### config.mk
export PLATFORM = asap7
export DESIGN_NAME = pipelined_instruction_decoder
export DESIGN_NICKNAME = d
export VERILOG_FILES = /design/src/rtl/dec_pkg.sv /design/src/rtl/decode_comb.sv /design/src/rtl/pipelined_instruction_decoder.sv
export SDC_FILE = /design/constraint.sdc
export NUM_CORES = 1
export LEC_CHECK = 0
export ABC_AREA = 1
export BUFFER_PORTS_ARGS = -buffer_cell BUFx2_ASAP7_75t_R
export CORE_MARGIN = 3
export CORE_UTILIZATION = 35
export CORNER = TC
export CTS_CLUSTER_SIZE = 24
export DETAILED_ROUTE_END_ITERATION = 8
export SLEW_MARGIN = 20
export SYNTH_ARGS = -nofsm -noshare
export SYNTH_HDL_FRONTEND = slang
export SYNTH_SLANG_ARGS = --single-unit
### constraint.sdc
# times in ps, capacitances in fF
create_clock -name clk -period 545 [get_ports clk]
set_clock_uncertainty 10 [all_clocks]
set_input_delay 27.25 -clock clk [delete_from_list [all_inputs] [get_ports clk]]
set_output_delay 27.25 -clock clk [all_outputs]
set_load 0.5 [all_outputs]
### src/rtl/dec_pkg.sv
// Shared decode definitions: ALU op codes, MIPS opcode/funct values, mux selects
// and the registered control bundle layout.
package dec_pkg;

  localparam logic [3:0] ALU_ADD = 4'd0;
  localparam logic [3:0] ALU_SUB = 4'd1;
  localparam logic [3:0] ALU_AND = 4'd2;
  localparam logic [3:0] ALU_OR  = 4'd3;
  localparam logic [3:0] ALU_NOR = 4'd4;
  localparam logic [3:0] ALU_SLT = 4'd5;
  localparam logic [3:0] ALU_SLL = 4'd6;
  localparam logic [3:0] ALU_SRL = 4'd7;

  localparam logic [5:0] OP_RTYPE = 6'h00;
  localparam logic [5:0] OP_J     = 6'h02;
  localparam logic [5:0] OP_JAL   = 6'h03;
  localparam logic [5:0] OP_BEQ   = 6'h04;
  localparam logic [5:0] OP_BNE   = 6'h05;
  localparam logic [5:0] OP_ADDI  = 6'h08;
  localparam logic [5:0] OP_SLTI  = 6'h0A;
  localparam logic [5:0] OP_ANDI  = 6'h0C;
  localparam logic [5:0] OP_ORI   = 6'h0D;
  localparam logic [5:0] OP_LUI   = 6'h0F;
  localparam logic [5:0] OP_LW    = 6'h23;
  localparam logic [5:0] OP_SW    = 6'h2B;

  localparam logic [5:0] FN_SLL = 6'h00;
  localparam logic [5:0] FN_SRL = 6'h02;
  localparam logic [5:0] FN_JR  = 6'h08;
  localparam logic [5:0] FN_ADD = 6'h20;
  localparam logic [5:0] FN_SUB = 6'h22;
  localparam logic [5:0] FN_AND = 6'h24;
  localparam logic [5:0] FN_OR  = 6'h25;
  localparam logic [5:0] FN_NOR = 6'h27;
  localparam logic [5:0] FN_SLT = 6'h2A;

  localparam logic [1:0] PC_SEQ    = 2'b00;
  localparam logic [1:0] PC_BRANCH = 2'b01;
  localparam logic [1:0] PC_JUMP   = 2'b10;
  localparam logic [1:0] PC_REG    = 2'b11;

  localparam logic [1:0] GP_ALU = 2'b00;
  localparam logic [1:0] GP_MEM = 2'b01;
  localparam logic [1:0] GP_PC4 = 2'b10;
  localparam logic [1:0] GP_LUI = 2'b11;

  typedef struct packed {
    logic [3:0] alu_control;
    logic       alu_src;
    logic [1:0] pc_mux_sel;
    logic [1:0] gp_mux_sel;
    logic       branch;
    logic       jump;
    logic       branch_ne;
    logic       mem_to_reg;
    logic       mem_we;
    logic       reg_dst;
    logic       gp_we;
    logic       illegal;
  } ctrl_t;

  function automatic logic is_zero_ext(input logic [5:0] op);
    return (op == OP_ANDI) || (op == OP_ORI);
  endfunction

endpackage

### src/rtl/decode_comb.sv
// Combinational MIPS decode: instruction word to control bundle, operand fields
// and the source-read flags used by the load-use check.
module decode_comb
  import dec_pkg::*;
#(
  parameter int DATA_W = 32
) (
  input  logic [31:0]       instruction,
  output ctrl_t             ctrl,
  output logic [4:0]        rs,
  output logic [4:0]        rt,
  output logic [4:0]        dst,
  output logic [4:0]        shamt,
  output logic [25:0]       jump_target,
  output logic [DATA_W-1:0] imm,
  output logic              reads_rs,
  output logic              reads_rt
);

  logic [5:0]  op;
  logic [5:0]  fn;
  logic [4:0]  rd;
  logic [15:0] imm16;
  logic        wr;
  logic        link;

  assign op          = instruction[31:26];
  assign fn          = instruction[5:0];
  assign rs          = instruction[25:21];
  assign rt          = instruction[20:16];
  assign rd          = instruction[15:11];
  assign shamt       = instruction[10:6];
  assign imm16       = instruction[15:0];
  assign jump_target = instruction[25:0];

  assign imm = is_zero_ext(op) ? DATA_W'(imm16) : DATA_W'($signed(imm16));

  always_comb begin
    ctrl     = '0;
    wr       = 1'b0;
    link     = 1'b0;
    reads_rs = 1'b1;
    reads_rt = 1'b0;
    dst      = 5'd0;

    case (op)
      OP_RTYPE: begin
        reads_rt = 1'b1;
        case (fn)
          FN_ADD: begin ctrl.alu_control = ALU_ADD; wr = 1'b1; end
          FN_SUB: begin ctrl.alu_control = ALU_SUB; wr = 1'b1; end
          FN_AND: begin ctrl.alu_control = ALU_AND; wr = 1'b1; end
          FN_OR:  begin ctrl.alu_control = ALU_OR;  wr = 1'b1; end
          FN_NOR: begin ctrl.alu_control = ALU_NOR; wr = 1'b1; end
          FN_SLT: begin ctrl.alu_control = ALU_SLT; wr = 1'b1; end
          FN_SLL: begin ctrl.alu_control = ALU_SLL; wr = 1'b1; end
          FN_SRL: begin ctrl.alu_control = ALU_SRL; wr = 1'b1; end
          FN_JR: begin
            ctrl.jump       = 1'b1;
            ctrl.pc_mux_sel = PC_REG;
          end
          default: ctrl.illegal = 1'b1;
        endcase
        ctrl.reg_dst = wr;
      end
      OP_ADDI: begin ctrl.alu_control = ALU_ADD; ctrl.alu_src = 1'b1; wr = 1'b1; end
      OP_SLTI: begin ctrl.alu_control = ALU_SLT; ctrl.alu_src = 1'b1; wr = 1'b1; end
      OP_ANDI: begin ctrl.alu_control = ALU_AND; ctrl.alu_src = 1'b1; wr = 1'b1; end
      OP_ORI:  begin ctrl.alu_control = ALU_OR;  ctrl.alu_src = 1'b1; wr = 1'b1; end
      OP_LUI: begin
        ctrl.alu_src    = 1'b1;
        ctrl.gp_mux_sel = GP_LUI;
        wr              = 1'b1;
        reads_rs        = 1'b0;
      end
      OP_LW: begin
        ctrl.alu_src    = 1'b1;
        ctrl.mem_to_reg = 1'b1;
        ctrl.gp_mux_sel = GP_MEM;
        wr              = 1'b1;
      end
      OP_SW: begin
        ctrl.alu_src = 1'b1;
        ctrl.mem_we  = 1'b1;
        reads_rt     = 1'b1;
      end
      OP_BEQ, OP_BNE: begin
        ctrl.alu_control = ALU_SUB;
        ctrl.branch      = 1'b1;
        ctrl.branch_ne   = (op == OP_BNE);
        ctrl.pc_mux_sel  = PC_BRANCH;
        reads_rt         = 1'b1;
      end
      OP_J: begin
        ctrl.jump       = 1'b1;
        ctrl.pc_mux_sel = PC_JUMP;
        reads_rs        = 1'b0;
      end
      OP_JAL: begin
        ctrl.jump       = 1'b1;
        ctrl.pc_mux_sel = PC_JUMP;
        ctrl.gp_mux_sel = GP_PC4;
        wr              = 1'b1;
        link            = 1'b1;
        reads_rs        = 1'b0;
      end
      default: ctrl.illegal = 1'b1;
    endcase

    // Writes to $0 are architecturally dropped, so never assert the enable for them.
    dst        = link ? 5'd31 : (ctrl.reg_dst ? rd : rt);
    ctrl.gp_we = wr && (dst != 5'd0);
  end

endmodule

### src/rtl/pipelined_instruction_decoder.sv
// Registered decode stage between IF and EX: valid/ready handshake, one-entry
// output register, load-use bubble insertion and flush.
module pipelined_instruction_decoder
  import dec_pkg::*;
#(
  parameter int DATA_W     = 32,
  parameter int REG_ADDR_W = 5,
  parameter bit HAZARD_EN  = 1'b1
) (
  input  logic                  clk,
  input  logic                  rst_n,
  input  logic                  flush,
  input  logic                  in_valid,
  output logic                  in_ready,
  input  logic [31:0]           instruction,
  input  logic [DATA_W-1:0]     pc_in,
  output logic                  out_valid,
  input  logic                  out_ready,
  output logic [3:0]            alu_control,
  output logic                  alu_src,
  output logic [1:0]            pc_mux_sel,
  output logic [1:0]            gp_mux_sel,
  output logic                  branch,
  output logic                  jump,
  output logic                  branch_ne,
  output logic                  mem_to_reg,
  output logic                  mem_we,
  output logic                  reg_dst,
  output logic                  gp_we,
  output logic [REG_ADDR_W-1:0] rs,
  output logic [REG_ADDR_W-1:0] rt,
  output logic [REG_ADDR_W-1:0] gp_dst,
  output logic [DATA_W-1:0]     imm,
  output logic [4:0]            shamt,
  output logic [25:0]           jump_target,
  output logic [DATA_W-1:0]     pc_out,
  output logic                  illegal
);

  ctrl_t             d_ctrl;
  logic [4:0]        d_rs, d_rt, d_dst, d_shamt;
  logic [25:0]       d_jt;
  logic [DATA_W-1:0] d_imm;
  logic              d_reads_rs, d_reads_rt;

  decode_comb #(.DATA_W(DATA_W)) u_decode (
    .instruction (instruction),
    .ctrl        (d_ctrl),
    .rs          (d_rs),
    .rt          (d_rt),
    .dst         (d_dst),
    .shamt       (d_shamt),
    .jump_target (d_jt),
    .imm         (d_imm),
    .reads_rs    (d_reads_rs),
    .reads_rt    (d_reads_rt)
  );

  ctrl_t             ctrl_q;
  logic [4:0]        rs_q, rt_q, dst_q, shamt_q;
  logic [25:0]       jt_q;
  logic [DATA_W-1:0] imm_q, pc_q;
  logic              track_valid;
  logic [4:0]        track_dst;
  logic              hit;
  logic              stall;
  logic              accept;

  assign hit = (d_reads_rs && (d_rs == track_dst)) || (d_reads_rt && (d_rt == track_dst));
  assign stall  = HAZARD_EN && in_valid && track_valid && (track_dst != 5'd0) && hit;
  assign in_ready = !flush && (!out_valid || out_ready) && !stall;
  assign accept   = in_valid && in_ready;

  always_ff @(posedge clk or negedge rst_n) begin
    if (!rst_n) begin
      out_valid <= 1'b0;
      ctrl_q    <= '0;
      rs_q      <= '0;
      rt_q      <= '0;
      dst_q     <= '0;
      shamt_q   <= '0;
      jt_q      <= '0;
      imm_q     <= '0;
      pc_q      <= '0;
    end else if (flush) begin
      out_valid <= 1'b0;
    end else if (accept) begin
      out_valid <= 1'b1;
      ctrl_q    <= d_ctrl;
      rs_q      <= d_rs;
      rt_q      <= d_rt;
      dst_q     <= d_dst;
      shamt_q   <= d_shamt;
      jt_q      <= d_jt;
      imm_q     <= d_imm;
      pc_q      <= pc_in;
    end else if (out_ready) begin
      out_valid <= 1'b0;
    end
  end

  // A load handed to EX this cycle can only collide with the instruction offered next cycle.
  always_ff @(posedge clk or negedge rst_n) begin
    if (!rst_n) begin
      track_valid <= 1'b0;
      track_dst   <= '0;
    end else if (flush) begin
      track_valid <= 1'b0;
    end else begin
      track_valid <= out_valid && out_ready && ctrl_q.mem_to_reg && ctrl_q.gp_we;
      track_dst   <= dst_q;
    end
  end

  assign alu_control = ctrl_q.alu_control;
  assign alu_src     = ctrl_q.alu_src;
  assign pc_mux_sel  = ctrl_q.pc_mux_sel;
  assign gp_mux_sel  = ctrl_q.gp_mux_sel;
  assign branch      = ctrl_q.branch;
  assign jump        = ctrl_q.jump;
  assign branch_ne   = ctrl_q.branch_ne;
  assign mem_to_reg  = ctrl_q.mem_to_reg;
  assign mem_we      = ctrl_q.mem_we;
  assign reg_dst     = ctrl_q.reg_dst;
  assign gp_we       = ctrl_q.gp_we;
  assign illegal     = ctrl_q.illegal;
  assign rs          = REG_ADDR_W'(rs_q);
  assign rt          = REG_ADDR_W'(rt_q);
  assign gp_dst      = REG_ADDR_W'(dst_q);
  assign imm         = imm_q;
  assign shamt       = shamt_q;
  assign jump_target = jt_q;
  assign pc_out      = pc_q;

endmodule
### asap7_excerpts/config.mk
# Excerpt of asap7/config.mk
# The design's config.mk overrides what is set with ?=.
export DONT_USE_CELLS          = *x1p*_ASAP7* *xp*_ASAP7*
export DONT_USE_CELLS          += SDF* ICG*
export IO_PLACER_H             ?= M4
export IO_PLACER_V             ?= M5
export MIN_ROUTING_LAYER       ?= M2
export MIN_CLK_ROUTING_LAYER   ?= M4
export MAX_ROUTING_LAYER       ?= M7
### asap7_excerpts/tech.lef
# Excerpt of asap7/lef/asap7_tech_1x_201209.lef
LAYER M2
  TYPE ROUTING ;
  DIRECTION HORIZONTAL ;
  WIDTH 0.018 ;
  PITCH 0.045 0.036 ;
END M2
LAYER M3
  TYPE ROUTING ;
  DIRECTION VERTICAL ;
  PITCH 0.036 ;
  WIDTH 0.018 ;
END M3
LAYER M4
  TYPE ROUTING ;
  DIRECTION HORIZONTAL ;
  PITCH 0.048 ;
  WIDTH 0.024 ;
END M4
LAYER M5
  TYPE ROUTING ;
  DIRECTION VERTICAL ;
  PITCH 0.048 ;
  WIDTH 0.024 ;
END M5
LAYER M6
  TYPE ROUTING ;
  DIRECTION HORIZONTAL ;
  PITCH 0.064 ;
  WIDTH 0.032 ;
END M6
LAYER M7
  TYPE ROUTING ;
  DIRECTION VERTICAL ;
  PITCH 0.064 ;
  WIDTH 0.032 ;
  TYPE ROUTING ;
  DIRECTION VERTICAL ;
END M7
# Excerpt of asap7/lef/asap7sc7p5t_28_R_1x_220121a.lef
SITE asap7sc7p5t
  CLASS CORE ;
  SIZE 0.054 BY 0.270 ;
END asap7sc7p5t
### asap7_excerpts/setRC.tcl
# Excerpt of asap7/setRC.tcl
# kohm/um and fF/um, for estimates until the routed wires are extracted.
set_layer_rc -layer M2 -resistance 4.62311E-02 -capacitance 1.84542E-01
set_layer_rc -layer M3 -resistance 3.63251E-02 -capacitance 1.53955E-01
set_layer_rc -layer M4 -resistance 2.03083E-02 -capacitance 1.89434E-01
set_layer_rc -layer M5 -resistance 1.93005E-02 -capacitance 1.71593E-01
set_layer_rc -layer M6 -resistance 1.18619E-02 -capacitance 1.76146E-01
set_layer_rc -layer M7 -resistance 1.25311E-02 -capacitance 1.47030E-01
set_wire_rc -signal -resistance 3.23151E-02 -capacitance 1.73323E-01
set_wire_rc -clock -resistance 5.13971E-02 -capacitance 1.44549E-01
### asap7_excerpts/cells.lib
/* Parts of the Liberty data used for synthesis and timing (excerpt, values as in the source).
   Cells: for some kinds of gate, the type with the most total area after synthesis of the first
   run. Some cells of the worst setup path after layout of the first run are included. Delay tables
   are given for some arcs of that path. Where several tables fit an arc's edges, the slowest sets
   its delay; tables that set no delay on this path are left out. Units and nominal conditions, the
   same in each file, are given once. Everything else is left out. */
/* asap7/lib/NLDM/asap7sc7p5t_AO_RVT_TT_nldm_211120.lib.gz */
library (asap7sc7p5t_AO_RVT_TT_nldm_211120) {
  delay_model : table_lookup;
  capacitive_load_unit (1,ff);
  leakage_power_unit : "1pW";
  time_unit : "1ps";
  voltage_unit : "1V";
  nom_temperature : 25;
  nom_voltage : 0.7;
  operating_conditions (PVT_0P7V_25C) {
    process : 1;
    temperature : 25;
    voltage : 0.7;
  }
  lu_table_template (delay_template_7x7_x1) {
    variable_1 : input_net_transition;
    variable_2 : total_output_net_capacitance;
  }
  cell (AO21x1_ASAP7_75t_R) {
    area : 0.08748;
    leakage_power () {
      value : 121.333;
    }
    pin (Y) {
      direction : output;
      function : "(A1 * A2) + (B)";
    }
    pin (A1) {
      direction : input;
      capacitance : 0.556025;
    }
    pin (A2) {
      direction : input;
      capacitance : 0.57002;
    }
    pin (B) {
      direction : input;
      capacitance : 0.570737;
    }
  }
  cell (AOI22x1_ASAP7_75t_R) {
    area : 0.1458;
    pin (Y) {
      direction : output;
      function : "(!A1 * !B1) + (!A1 * !B2) + (!A2 * !B1) + (!A2 * !B2)";
      timing () {
        related_pin : "A1";
        timing_sense : negative_unate;
        timing_type : combinational;
        when : "(A2 * !B1 * B2)";
        cell_rise (delay_template_7x7_x1) {
          index_1 ("5, 10, 20, 40, 80, 160, 320");
          index_2 ("0.72, 1.44, 2.88, 5.76, 11.52, 23.04, 46.08");
          values ( \
            "11.9119, 14.7944, 20.4675, 31.5517, 53.8371, 98.3511, 187.298", \
            "13.4671, 16.2795, 21.9678, 33.1668, 55.4268, 99.8617, 188.826", \
            "16.7676, 19.6, 25.3211, 36.3943, 58.5969, 103.19, 192.053", \
            "21.9126, 25.5721, 31.938, 43.2274, 65.4232, 109.912, 199.118", \
            "28.8162, 33.653, 42.343, 56.1281, 79.0541, 123.412, 211.891", \
            "38.3388, 44.8957, 56.3302, 74.6588, 104.421, 150.916, 240.135", \
            "51.9331, 60.1786, 75.2712, 100.159, 138.981, 200.812, 295.481" \
          );
        }
      }
    }
    pin (A1) {
      direction : input;
      capacitance : 1.07125;
    }
    pin (A2) {
      direction : input;
      capacitance : 1.20547;
    }
    pin (B1) {
      direction : input;
      capacitance : 0.977455;
    }
    pin (B2) {
      direction : input;
      capacitance : 1.12135;
    }
  }
}
/* asap7/lib/NLDM/asap7sc7p5t_OA_RVT_TT_nldm_211120.lib.gz */
library (asap7sc7p5t_OA_RVT_TT_nldm_211120) {
  lu_table_template (delay_template_7x7_x1) {
    variable_1 : input_net_transition;
    variable_2 : total_output_net_capacitance;
  }
  cell (OAI21x1_ASAP7_75t_R) {
    area : 0.11664;
    pin (Y) {
      direction : output;
      function : "(!A1 * !A2) + (!B)";
      timing () {
        related_pin : "A2";
        timing_sense : negative_unate;
        timing_type : combinational;
        cell_fall (delay_template_7x7_x1) {
          index_1 ("5, 10, 20, 40, 80, 160, 320");
          index_2 ("0.72, 1.44, 2.88, 5.76, 11.52, 23.04, 46.08");
          values ( \
            "7.93771, 10.0274, 14.1564, 22.3488, 38.6922, 71.3622, 136.674", \
            "9.15038, 11.2579, 15.4091, 23.6117, 39.9646, 72.624, 137.934", \
            "11.1191, 13.4981, 17.8524, 26.0543, 42.4635, 75.1129, 140.378", \
            "14.0621, 16.9359, 21.9755, 30.9006, 47.2554, 79.7916, 145.194", \
            "17.9028, 21.7487, 28.0838, 38.6772, 56.7831, 89.4328, 155.082", \
            "22.6691, 27.8013, 36.4449, 50.1675, 72.1214, 108.749, 174.267", \
            "28.2211, 35.3071, 47.0391, 65.5644, 94.2023, 138.655, 212.516" \
          );
        }
      }
    }
    pin (A1) {
      direction : input;
      capacitance : 1.1124;
    }
    pin (A2) {
      direction : input;
      capacitance : 0.952497;
    }
    pin (B) {
      direction : input;
      capacitance : 1.25069;
    }
  }
}
/* asap7/lib/NLDM/asap7sc7p5t_SEQ_RVT_TT_nldm_220123.lib */
library (asap7sc7p5t_SEQ_RVT_TT_nldm_220123) {
  cell (DFFASRHQNx1_ASAP7_75t_R) {
    area : 0.37908;
    leakage_power () {
      value : 288.555;
    }
    pin (QN) {
      direction : output;
      function : "IQN";
    }
    pin (CLK) {
      direction : input;
      capacitance : 0.462899;
    }
    pin (D) {
      direction : input;
      capacitance : 0.561679;
    }
    pin (RESETN) {
      direction : input;
      capacitance : 0.73979;
    }
    pin (SETN) {
      direction : input;
      capacitance : 1.07945;
    }
    ff (IQN,IQNN) {
      clear : "!SETN";
      clocked_on : "CLK";
      next_state : "!D";
      preset : "!RESETN";
    }
  }
}
/* asap7/lib/NLDM/asap7sc7p5t_SIMPLE_RVT_TT_nldm_211120.lib.gz */
library (asap7sc7p5t_SIMPLE_RVT_TT_nldm_211120) {
  cell (AND2x2_ASAP7_75t_R) {
    area : 0.08748;
    leakage_power () {
      value : 149.786;
    }
    pin (Y) {
      direction : output;
      function : "(A * B)";
    }
    pin (A) {
      direction : input;
      capacitance : 0.483326;
    }
    pin (B) {
      direction : input;
      capacitance : 0.526322;
    }
  }
}
; Word-level counts from Yosys, hierarchy flattened
; Cells that the tools add are included.
; Widths: inputs -> output; s select.
[word_totals]
regBits = 134
input_bits = 69
out_inout_bits = 129
word_cells = 104
[op_classes]
eq_ne = 21
muxes = 27
n_bitwise = 1
n_reduce_logical = 33
[op_table]
columns = op, count
row1 = $eq 6x6->1 const B, 8
row2 = $eq 6x4->1 const B, 6
row3 = $mux 32, 1
row4 = $pmux 3 s7, 1
row5 = $eq 6x2->1 const B, 3
row6 = $mux 1, 16
row7 = $pmux 3 s5, 1
row8 = $reduce_or 7->1, 2
row9 = $eq 6x3->1 const B, 2
row10 = $logic_and 1x1->1, 12
row11 = $logic_not 6->1, 2
row12 = $pmux 2 s3, 2
row13 = $reduce_or 11->1, 1
row14 = $eq 5x5->1, 2
row15 = $mux 5, 2
row16 = $reduce_bool 5->1, 2
row17 = $reduce_or 9->1, 1
row18 = $reduce_or 8->1, 1
row19 = $pmux 1 s2, 3
row20 = $reduce_or 2->1, 2
row21 = $reduce_or 4->1, 1
row22 = $logic_not 1->1, 3
row23 = $logic_or 1x1->1, 3
row24 = $reduce_bool 3->1, 1
row25 = 4 further kinds, 4

; Depth between registers and ports, before layout
; Gate-level depths: netlist of the first run.
[depth]
ltp_word = 11
depth_mapped = 12

; Hierarchy
; From an unflattened synthesis of the first run, not the netlist that was laid out.
[unflattened]
hier_cells = 942
area_unflattened_um2 = 134.034
[modules_own_cells]
columns = module, n_inst, cells_each, area_per_inst_um2, seq_area_each_um2
row1 = pipelined_instruction_decoder, 1, 759, 117.719, 50.797
row2 = decode_comb, 1, 183, 16.315, 0.000

; Worst setup path before layout of the first run
; OpenSTA, ideal clock, no wires.
[synth_timing]
path_type = register to register
from = reg track_dst[4]
to = reg ctrl_q (netlist bit alu_src)
arrival_ps = 276.0
t_required_ps = 508.1
path_slack_ps = 232.0
stages_incl_launch_ff = 11
synth_period_minus_slack_ps = 313.0
cell_sequence = DFFASRHQNx1 -> XNOR2x2 -> NOR2x1 -> NAND2x1 -> NOR3x1 -> OAI21x1 -> NAND3x2 -> INVx2 -> BUFx3 -> OAI21x1 -> OAI21x1
[synth_via]
elab_chain_len = 8
[synth_rtl]
columns = item, line_no
row1 = "start, declared", pipelined_instruction_decoder.sv:64  ; logic [4:0] track_dst;
row2 = "start signal, assigned", pipelined_instruction_decoder.sv:111  ; track_dst <= dst_q;
row3 = $eq 5x5->1, pipelined_instruction_decoder.sv:69  ; assign hit = (d_reads_rs && (d_rs == track_dst)) || (d_reads_rt && (d_rt == track_dst));
row4 = $logic_and 1x1->1, pipelined_instruction_decoder.sv:69
row5 = $logic_or 1x1->1, pipelined_instruction_decoder.sv:69
row6 = $logic_and 1x1->1 *, pipelined_instruction_decoder.sv:70  ; assign stall = HAZARD_EN && in_valid && track_valid && (track_dst != 5'd0) && hit;
row7 = $logic_not 1->1 *, pipelined_instruction_decoder.sv:71  ; assign in_ready = !flush && (!out_valid || out_ready) && !stall;
row8 = $logic_and 1x1->1 *, pipelined_instruction_decoder.sv:71
row9 = $logic_and 1x1->1 *, pipelined_instruction_decoder.sv:72  ; assign accept = in_valid && in_ready;
row10 = $reduce_and 2->1 (no source line) *, n/a
row11 = "end signal, assigned", pipelined_instruction_decoder.sv:89  ; ctrl_q <= d_ctrl;
row12 = "end, declared", pipelined_instruction_decoder.sv:59  ; ctrl_t ctrl_q;
; Every way passes the cells marked *; elsewhere a longest branch is shown, timed or not.
; A chain may end at the register's enable or synchronous reset.

; Final worst setup path of the first run
[layout_timing]
from = reg track_dst[3]
to = reg ctrl_q (netlist bit gp_mux_sel[0])
; The elaborated chain is that of the path after synthesis.

; The excerpt's cells in the synthesized netlist of the first run
[synth_cell_usage]
columns = cell_type, count, total_area_um2
row1 = DFFASRHQNx1, 86, 32.601
row2 = AO21x1, 80, 6.998
row3 = AND2x2, 57, 4.986
row4 = OAI21x1, 14, 1.633
row5 = AOI22x1, 1, 0.146
row6 = types not in the excerpt (27), 294, 22.643
row7 = total, 532, 69.007

; Slew, load and delay along the final worst setup path of the first run
; With extracted wires. A load is pins plus wire; the timer also models wire resistance, so a delay can differ from the table's value at that load.
[layout_path_start]
path_type = register to register
launch_clock_arrival_ps = 64.6
[layout_path_arcs]
columns = cell_type, pins, edges, input_wire_delay_ps, in_slew_ps, load_fF, cell_delay_ps, t_out_ps
row1 = DFFASRHQNx1, CLK to QN, rise to rise, 0.0, 28.1, 3.89, 77.0, 141.6
row2 = XNOR2x2, A to Y, rise to fall, 0.7, 49.5, 1.10, 43.9, 186.2
row3 = NOR2x1, B to Y, fall to rise, 0.1, 11.2, 1.34, 12.6, 198.9
row4 = NAND3x1, A to Y, rise to fall, 0.1, 16.6, 1.08, 11.1, 210.1
row5 = NOR2x1, B to Y, fall to rise, 0.1, 13.9, 1.06, 12.2, 222.4
row6 = OAI21x1, A2 to Y, rise to fall, 0.1, 15.2, 3.77, 19.1, 241.6
row7 = NAND3x2, A to Y, fall to rise, 0.2, 32.0, 2.60, 21.1, 262.9
row8 = BUFx6f, A to Y, rise to rise, 0.2, 27.5, 75.24, 52.4, 315.5
row9 = NOR2x1, B to Y, rise to fall, 32.0, 161.4, 2.49, 43.9, 391.5
row10 = AOI22x1, A1 to Y, fall to rise, 0.2, 50.0, 0.63, 23.2, 414.9
[layout_path_end]
arrival_ps = 414.9
t_required_ps = 579.4
path_slack_ps = 164.5

==> key figures, run 1 <==
CTS
  – Clock Sinks: 86
  – Total CTS buffers: 9
  – H-Tree Depth: 3
  – Clock-pin slew on the worst setup and hold paths: 28 ps
  – CTS root buffer: BUFx4
  – Clock Latency Late Sink: 65 ps
  – Post-CTS setup buffers: 0
  – Clk buf depth: 2
  – TritonCTS clock tree: done

STA
  – Worst slew margin: 47.0%
  – Final period util: 69.8%
  – Final slew viol count: 0
  – Final hold violations: 0
  – RSZ-0062 raised after global routing: false
  – Measured slew at the worst slew-check pin: 170 ps
  – Max frequency: 2630 MHz
  – Clock period minus worst slack: 381 ps
  – Final setup viols: 0
  – Hold Worst Slack: 4.54 ps
  – Final worst slack: 164 ps
  – Post-route setup TNS: 0 ps

Status
  – Status: finished, final reports clean

Min path
  – Min-Delay Path Class: input pin to flip-flop

Placement
  – IO Port Bufs: 196
  – Placed Instance Area: 85.1 um^2
  – Gpl congestion: 0.532
  – Worst slack, placed: 179 ps
  – Detail Placement HPWL: 1640 um
  – Placed Cells: 853

Power
  – Seq pwr share: 39.1%
  – Maximum vdd drop: 1440 uV
  – Gate power share: 36.4%
  – P_int: 0.319 mW
  – Net Sw Power: 0.156 mW
  – LEAKAGE: 66.8 nW
  – PD cells: 4940 mW/mm^2
  – Net Sw Frac: 32.8%
  – Tot Pwr: 0.475 mW
  – Clock power frac: 24.5%

Synthesis
  – Most instantiated cells after synthesis: INVx1 (109), DFFASRHQNx1 (86), AO21x1 (80), AND2x2 (57), BUFx2 (57)
  – Yosys reg bits: 86
  – Ranking of synthesized cells by area: DFFASRHQNx1 (47%), AO21x1 (10%), AND2x2 (7.2%), INVx1 (6.9%), NOR2x1 (6.5%)
  – Count of different cell masters after synthesis: 32
  – Synth area leader: DFFASRHQNx1
  – Sequential element share of the synthesized area: 47.2%
  – Top FF cell, synth: DFFASRHQNx1
  – Avg Inst Size Synth: 0.130 um^2
  – Area of the mapped netlist: 69.0 um^2
  – Share of the synthesized area in the top cell type: 47.2%
  – Gate Count Post-Synth: 532
  – Warnings from Yosys: 1
  – Synth async-reset ratio: 100%
  – Count leader, synth: INVx1

Floorplan
  – Die Height: 20.0 um
  – Initial Util: 35.8%
  – IO Pins: 198
  – Core area: 193 um^2
  – Die Area: 402 um^2
  – FP Rows: 51
  – Die width: 20.0 um

Route
  – Vias: 5,638
  – Routed vias/inst: 5.65
  – Wirelength per Cell: 2.11 um
  – DRC: 0
  – Post-route antenna net violation count: 0
  – Iteration count of the initial detailed-routing pass: 3
  – Initial drt markers: 101
  – Routed WL: 2100 um

Setup path
  – WP buf/inv: 1
  – CP Launch Type: flip-flop
  – Crit-path max FO: 94
  – Worst EP required: 579 ps
  – Critical path class: flip-flop to flip-flop
  – Nature of the critical path endpoint: flip-flop
  – CP max-delay cell: DFFASRHQNx1
  – Crit-path cells: XNOR2x2, NOR2x1, NAND3x1, NOR2x1, OAI21x1, NAND3x2, BUFx6f, NOR2x1, AOI22x1
  – Most frequent CP cell: NOR2x1
  – Reg2reg setup slack: 164 ps
  – CP delay by family, top: simple AND/OR/NAND/NOR gates
  – Max incr delay on CP: 77 ps
  – Worst EP arrival: 415 ps

Finish
  – Core Util, Final: 50.0%
  – Final non-filler cell total: 998
  – Share of post-route cells with drive strength above 1: 47.1%
  – Filler cells: 1,012
  – Area grow syn2layout: 39.5%
  – Max FFs per register: 32
  – Nets@finish: 960
  – Design area: 96.3 um^2
  – Ant diodes: 0

Job
  – Maxcap violations: 0

GRT
  – Vias in the first global route: 5,396
  – GR Util All Layers: 6.11%
  – Global-route wire length before repair: 3090 um
  – Total gr overflow: 0
  – Largest net degree at the start of global routing: 95
tightest hold or removal path, cell delays in order:
cell    delay (ps)
BUFx2           15
BUFx2           17
BUFx2           17
AO21x1          20
layer usage:
layer | vias to the layer above | track usage, % | wire length (um)
M1 | 2196 | - | -
M2 | 2964 | 12.1 | 742
M3 | 379 | 10.9 | 879
M4 | 99 | 4.28 | 326
M5 | 0 | 2.89 | 153
M6 | 0 | 0 | 0
M7 | - | 0 | 0
worst paths after layout:
path	cells past startpoint	to	start
worst max-delay path	9	gp_mux_sel[0]$_DFFE_PN0P_	track_dst[3]$_DFFE_PN0N_
worst min-delay path	4	pc_out[23]$_DFFE_PN0P_	pc_in[23]
worst max register to register	9	gp_mux_sel[0]$_DFFE_PN0P_	track_dst[3]$_DFFE_PN0N_
worst min register to register	1	gp_dst[0]$_DFFE_PN0P_	gp_dst[0]$_DFFE_PN0P_
max in group asynchronous	4	jump_target[11]$_DFFE_PN0P_	rst_n
min in group asynchronous	4	pc_out[29]$_DFFE_PN0P_	rst_n
power groups by stage:
stage	Sequential, mW	Clock (mW)	Combinational [mW]
floorplan	0.189	0	0.105
global placement	0.190	0	0.159
detailed placement	0.190	0	0.160
CTS	0.186	0.119	0.174
global route	0.187	0.126	0.186
finish	0.186	0.116	0.173
timing repair:
item / in CTS / in global routing
gates resized for setup: 0 / 0
hold buffers: 109 / 20
endpoints found under the setup margin: 0 / 0
endpoints found under the hold margin: 99 / 23
placed cells by master, fill, tap and decap left out, types with 6 or more instances in the layout:
master       instances
BUFx2              325
INVx1              109
DFFASRHQNx1         86
TIEHIx1             86
AO21x1              80
AND2x2              57
NOR2x1              51
OAI21x1             14
NAND2x1             12
AND3x1              10
BUFx4                9
NAND3x1              8
XNOR2x2              6
AOI21x1              6
final cells by class:
cell class,instances,area (um^2),area share (%)
Clock buffer,12,1.40,1.45
Clock inverter,4,0.335,0.348
Inverter,111,4.88,5.07
Multi-Input combinational cell,267,26.2,27.2
Sequential cell,86,32.6,33.9
Tap cell,102,2.97,3.09
Tie cell,87,3.81,3.95
Timing Repair Buffer,329,24.1,25.0
cells by family after synthesis:
group                     after synthesis  synth area share [%]
DFF                                    86                  47.2
AOI/OAI and AO/OA                     109                  15.2
other                                   2                 0.127
xor gates and xnor gates               10                  2.32
and+or+nand+nor                       148                  20.4
buffers and inverters                 177                  14.7
No activity file was read; power rests on OpenSTA's default activity.
==> run 2, diff against run 1 <==
ABC_AREA = 0   (was 1)
clock period = 310 ps   (was 545 ps; I/O delays follow)
==> run 2 against run 1 <==
  * Clock power grew 66%
  * Critical path depth is the same
  * Count of clock-buffer cells in the layout shrank 1
  * The flow now finishes with violations (setup timing)
  * First-iteration DRC count shrank 11%
==> key figures, run 2 <==
Synthesis
  – Count of different cell masters after synthesis: 32 (unchanged)
  – Sequential element share of the synthesized area: 46.1% (-1.1 points)
  – Avg Inst Size Synth: 0.135 um^2 (+4.0%)
  – Share of the synthesized area in the top cell type: 46.1% (-1.1 points)
  – Warnings from Yosys: 1 (unchanged)
  – Synth async-reset ratio: 100% (unchanged)
  – Most instantiated cells after synthesis: INVx1 (96), DFFASRHQNx1 (86), NAND2x1 (85), OA21x2 (82), BUFx2 (51)
  – Top FF cell, synth: DFFASRHQNx1
  – Yosys reg bits: 86 (unchanged)
  – Ranking of synthesized cells by area: DFFASRHQNx1 (46%), OA21x2 (12%), NAND2x1 (11%), INVx1 (5.9%), BUFx2 (5.3%)
  – Area of the mapped netlist: 70.7 um^2 (+2.4%)
  – Gate Count Post-Synth: 524 (-1.5%)
  – Count leader, synth: INVx1
  – Synth area leader: DFFASRHQNx1

Placement
  – Gpl congestion: 0.529 (-0.70%)
  – IO Port Bufs: 196 (unchanged)
  – Detail Placement HPWL: 1680 um (+2.4%)

STA
  – Post-route setup TNS: -3324 ps (-3324 ps)
  – Final setup viols: 81 (+81)
  – Measured slew at the worst slew-check pin: 177 ps (+7.37 ps)
  – Final slew viol count: 0 (unchanged)
  – Hold Worst Slack: 4.30 ps (-0.244 ps)
  – Final period util: 115% (+45 points)
  – Max frequency: 2810 MHz (+6.8%)
  – RSZ-0062 raised after global routing: true
  – Clock period minus worst slack: 356 ps (-24.1 ps)
  – Worst slew margin: 44.7% (-2.3 points)
  – Final worst slack: -46.4 ps (-211 ps)
  – Final hold violations: 0 (unchanged)

CTS
  – Clock Latency Late Sink: 65 ps (about the same)
  – CTS root buffer: BUFx4
  – Total CTS buffers: 9 (unchanged)
  – Clock-pin slew on the worst setup and hold paths: 26 ps (-2 ps)
  – Clk buf depth: 2 (unchanged)
  – TritonCTS clock tree: done
  – Clock Sinks: 86 (unchanged)
  – H-Tree Depth: 3 (unchanged)

Finish
  – Share of post-route cells with drive strength above 1: 56.8% (+9.7 points)
  – Core Util, Final: 54.0% (+4.0 points)
  – Footprint of the multi-input gates: 27.0 um^2 (+3.0%)
  – Nets@finish: 1,041 (+8.4%)
  – Commonest non-fill, non-tap cell in the layout: BUFx2
  – Filler cells: 1,016 (+0.40%)
  – Area grow syn2layout: 48.8%
  – Max FFs per register: 32 (unchanged)
  – Most frequent cells in the layout: BUFx2 (371), INVx1 (96), DFFASRHQNx1 (86), TIEHIx1 (86), NAND2x1 (84)
  – FF+latch area: 32.6 um^2 (unchanged)
  – Ant diodes: 0 (unchanged)

Setup path
  – WP buf/inv: 2 (+1)
  – Crit-path cells: XNOR2x2, NOR2x1, OA211x2, OA21x2, OR4x1, BUFx6f, BUFx6f, NAND2x1, OA21x2
  – CP max-delay cell: DFFASRHQNx1
  – Worst EP required: 350 ps (-230 ps)
  – Crit-path max FO: 15 (-84%)
  – CP Launch Type: flip-flop
  – Max incr delay on CP: 78 ps (about the same)
  – Critical path class: flip-flop to flip-flop
  – Worst EP arrival: 396 ps (-19 ps)
  – CP delay by family, top: compound AO/OA/AOI/OAI gates
  – Nature of the critical path endpoint: flip-flop

Route
  – Iteration count of the initial detailed-routing pass: 4 (+1)
  – M2 Routed Length: 732 um (-1.3%)
  – Initial drt markers: 90 (-11%)
  – Routed WL: 2230 um (+6.3%)
  – DRC: 0 (unchanged)
  – Post-route antenna net violation count: 0 (unchanged)
  – M4 WL: 232 um (-29%)
  – Routed vias/inst: 5.80 (+2.6%)
  – M3 WL: 1020 um (+15%)
  – Wirelength per Cell: 2.07 um (-1.7%)
  – Vias: 6,254 (+11%)

Power
  – Maximum vdd drop: 2600 uV (+81%)
  – PD cells: 8780 mW/mm^2 (+78%)
  – LEAKAGE: 79.0 nW (+18%)

Min path
  – Min-Delay Path Class: input pin to flip-flop

Floorplan
  – FP Rows: 51 (unchanged)
  – IO Pins: 198 (unchanged)
  – Die Height: 20.2 um (+0.83%)
  – Core area: 195 um^2 (+1.2%)
  – Initial Util: 36.3% (+0.44 points)
  – Die Area: 408 um^2 (+1.7%)
  – Die width: 20.2 um (+0.83%)

GRT
  – GR Util All Layers: 6.51% (+0.40 points)
  – Vias in the first global route: 6,269 (+16%)
  – Global-route wire length before repair: 3370 um (+9.1%)
  – Total gr overflow: 0 (unchanged)
  – Largest net degree at the start of global routing: 86 (-9.5%)

Job
  – Maxcap violations: 0 (unchanged)

Status
  – Failing checks: setup timing
  – Status: finished with violations
==> run 2: cell count changes in the layout (fill, tap and decap cells not counted), sizes merged, moves of 12 or more <==
cell	previous run	this run
AND2	57	11
AO21	80	10
BUF	341	435
INV	115	101
NAND2	13	85
NOR2	53	8
OA21	3	82
OAI21	14	2
==> run 2: final timing paths <==
check,from,slack [ps],to,depth (start not counted)
setup / recovery,track_dst[0]$_DFFE_PN0N_,-46,rs[2]$_DFFE_PN0P_,9
hold / removal,instruction[4],4,jump_target[4]$_DFFE_PN0P_,4
setup reg to reg,track_dst[0]$_DFFE_PN0N_,-46,rs[2]$_DFFE_PN0P_,9
hold reg to reg,mem_we$_DFFE_PN0P_,48,mem_we$_DFFE_PN0P_,1
max in group asynchronous,rst_n,212,rt[2]$_DFFE_PN0P_,6
min in group asynchronous,rst_n,8,rs[0]$_DFFE_PN0P_,5
==> run 2: routing by layer <==
metal  share of wire (%)  global-route usage [%]
M2                    33                    11.9
M5                    11                    4.56
M7                     0                       0
M3                    45                    12.8
M6                     0                       0
M4                    10                    2.77
==> run 2: kinds of logic after synthesis <==
logic type | share of synthesized area (%)
buffers and inverters | 15.7
and+or+nand+nor | 18.8
AOI/OAI and AO/OA | 17.0
DFF | 46.1
xor gates and xnor gates | 2.27
other | 0.124
==> run 2: metrics by stage <==
step / area, um^2 / worst slack, ps / std cells / power, mW
after floorplan: 74.4 / -31.6 / 609 / 0.585
after global routing: 105 / -55.6 / 1079 / 0.964
after detailed placement: 89.8 / -46.9 / 882 / 0.702
final: 105 / -46.4 / 1079 / 0.923
after CTS: 105 / -46.1 / 1077 / 0.933
after global placement: 89.8 / -42.8 / 882 / 0.699
==> run 2: worst min-delay path, stage by stage <==
cell and delay (ps):
BUFx2 15, BUFx2 22, BUFx2 20, OA21x2 22
==> run 2: layout make-up <==
class	count	area share, %
multi-input combinational	268	25.6
clock inverter	5	0.388
clock buffer	11	1.11
sequential	86	31.0
timing repair buffer	424	31.4
tie	87	3.62
inverter	96	3.99
tap	102	2.83
==> run 2: what timing repair did <==
action                     in CTS  in global routing
hold buffers                  175                  1
gates cloned                    0                  1
setup endpoints to repair      81                 81
hold endpoints to repair      159                  1
setup buffers                   4                  0
resized for setup               5                  1
pin swaps                       4                  1
==> run 2: power by group <==
part           internal (mW)  switching [mW]  leakage [nW]
Clock                 0.0739           0.118          1.84
Sequential             0.347          0.0383          16.0
Combinational          0.205           0.142          61.2
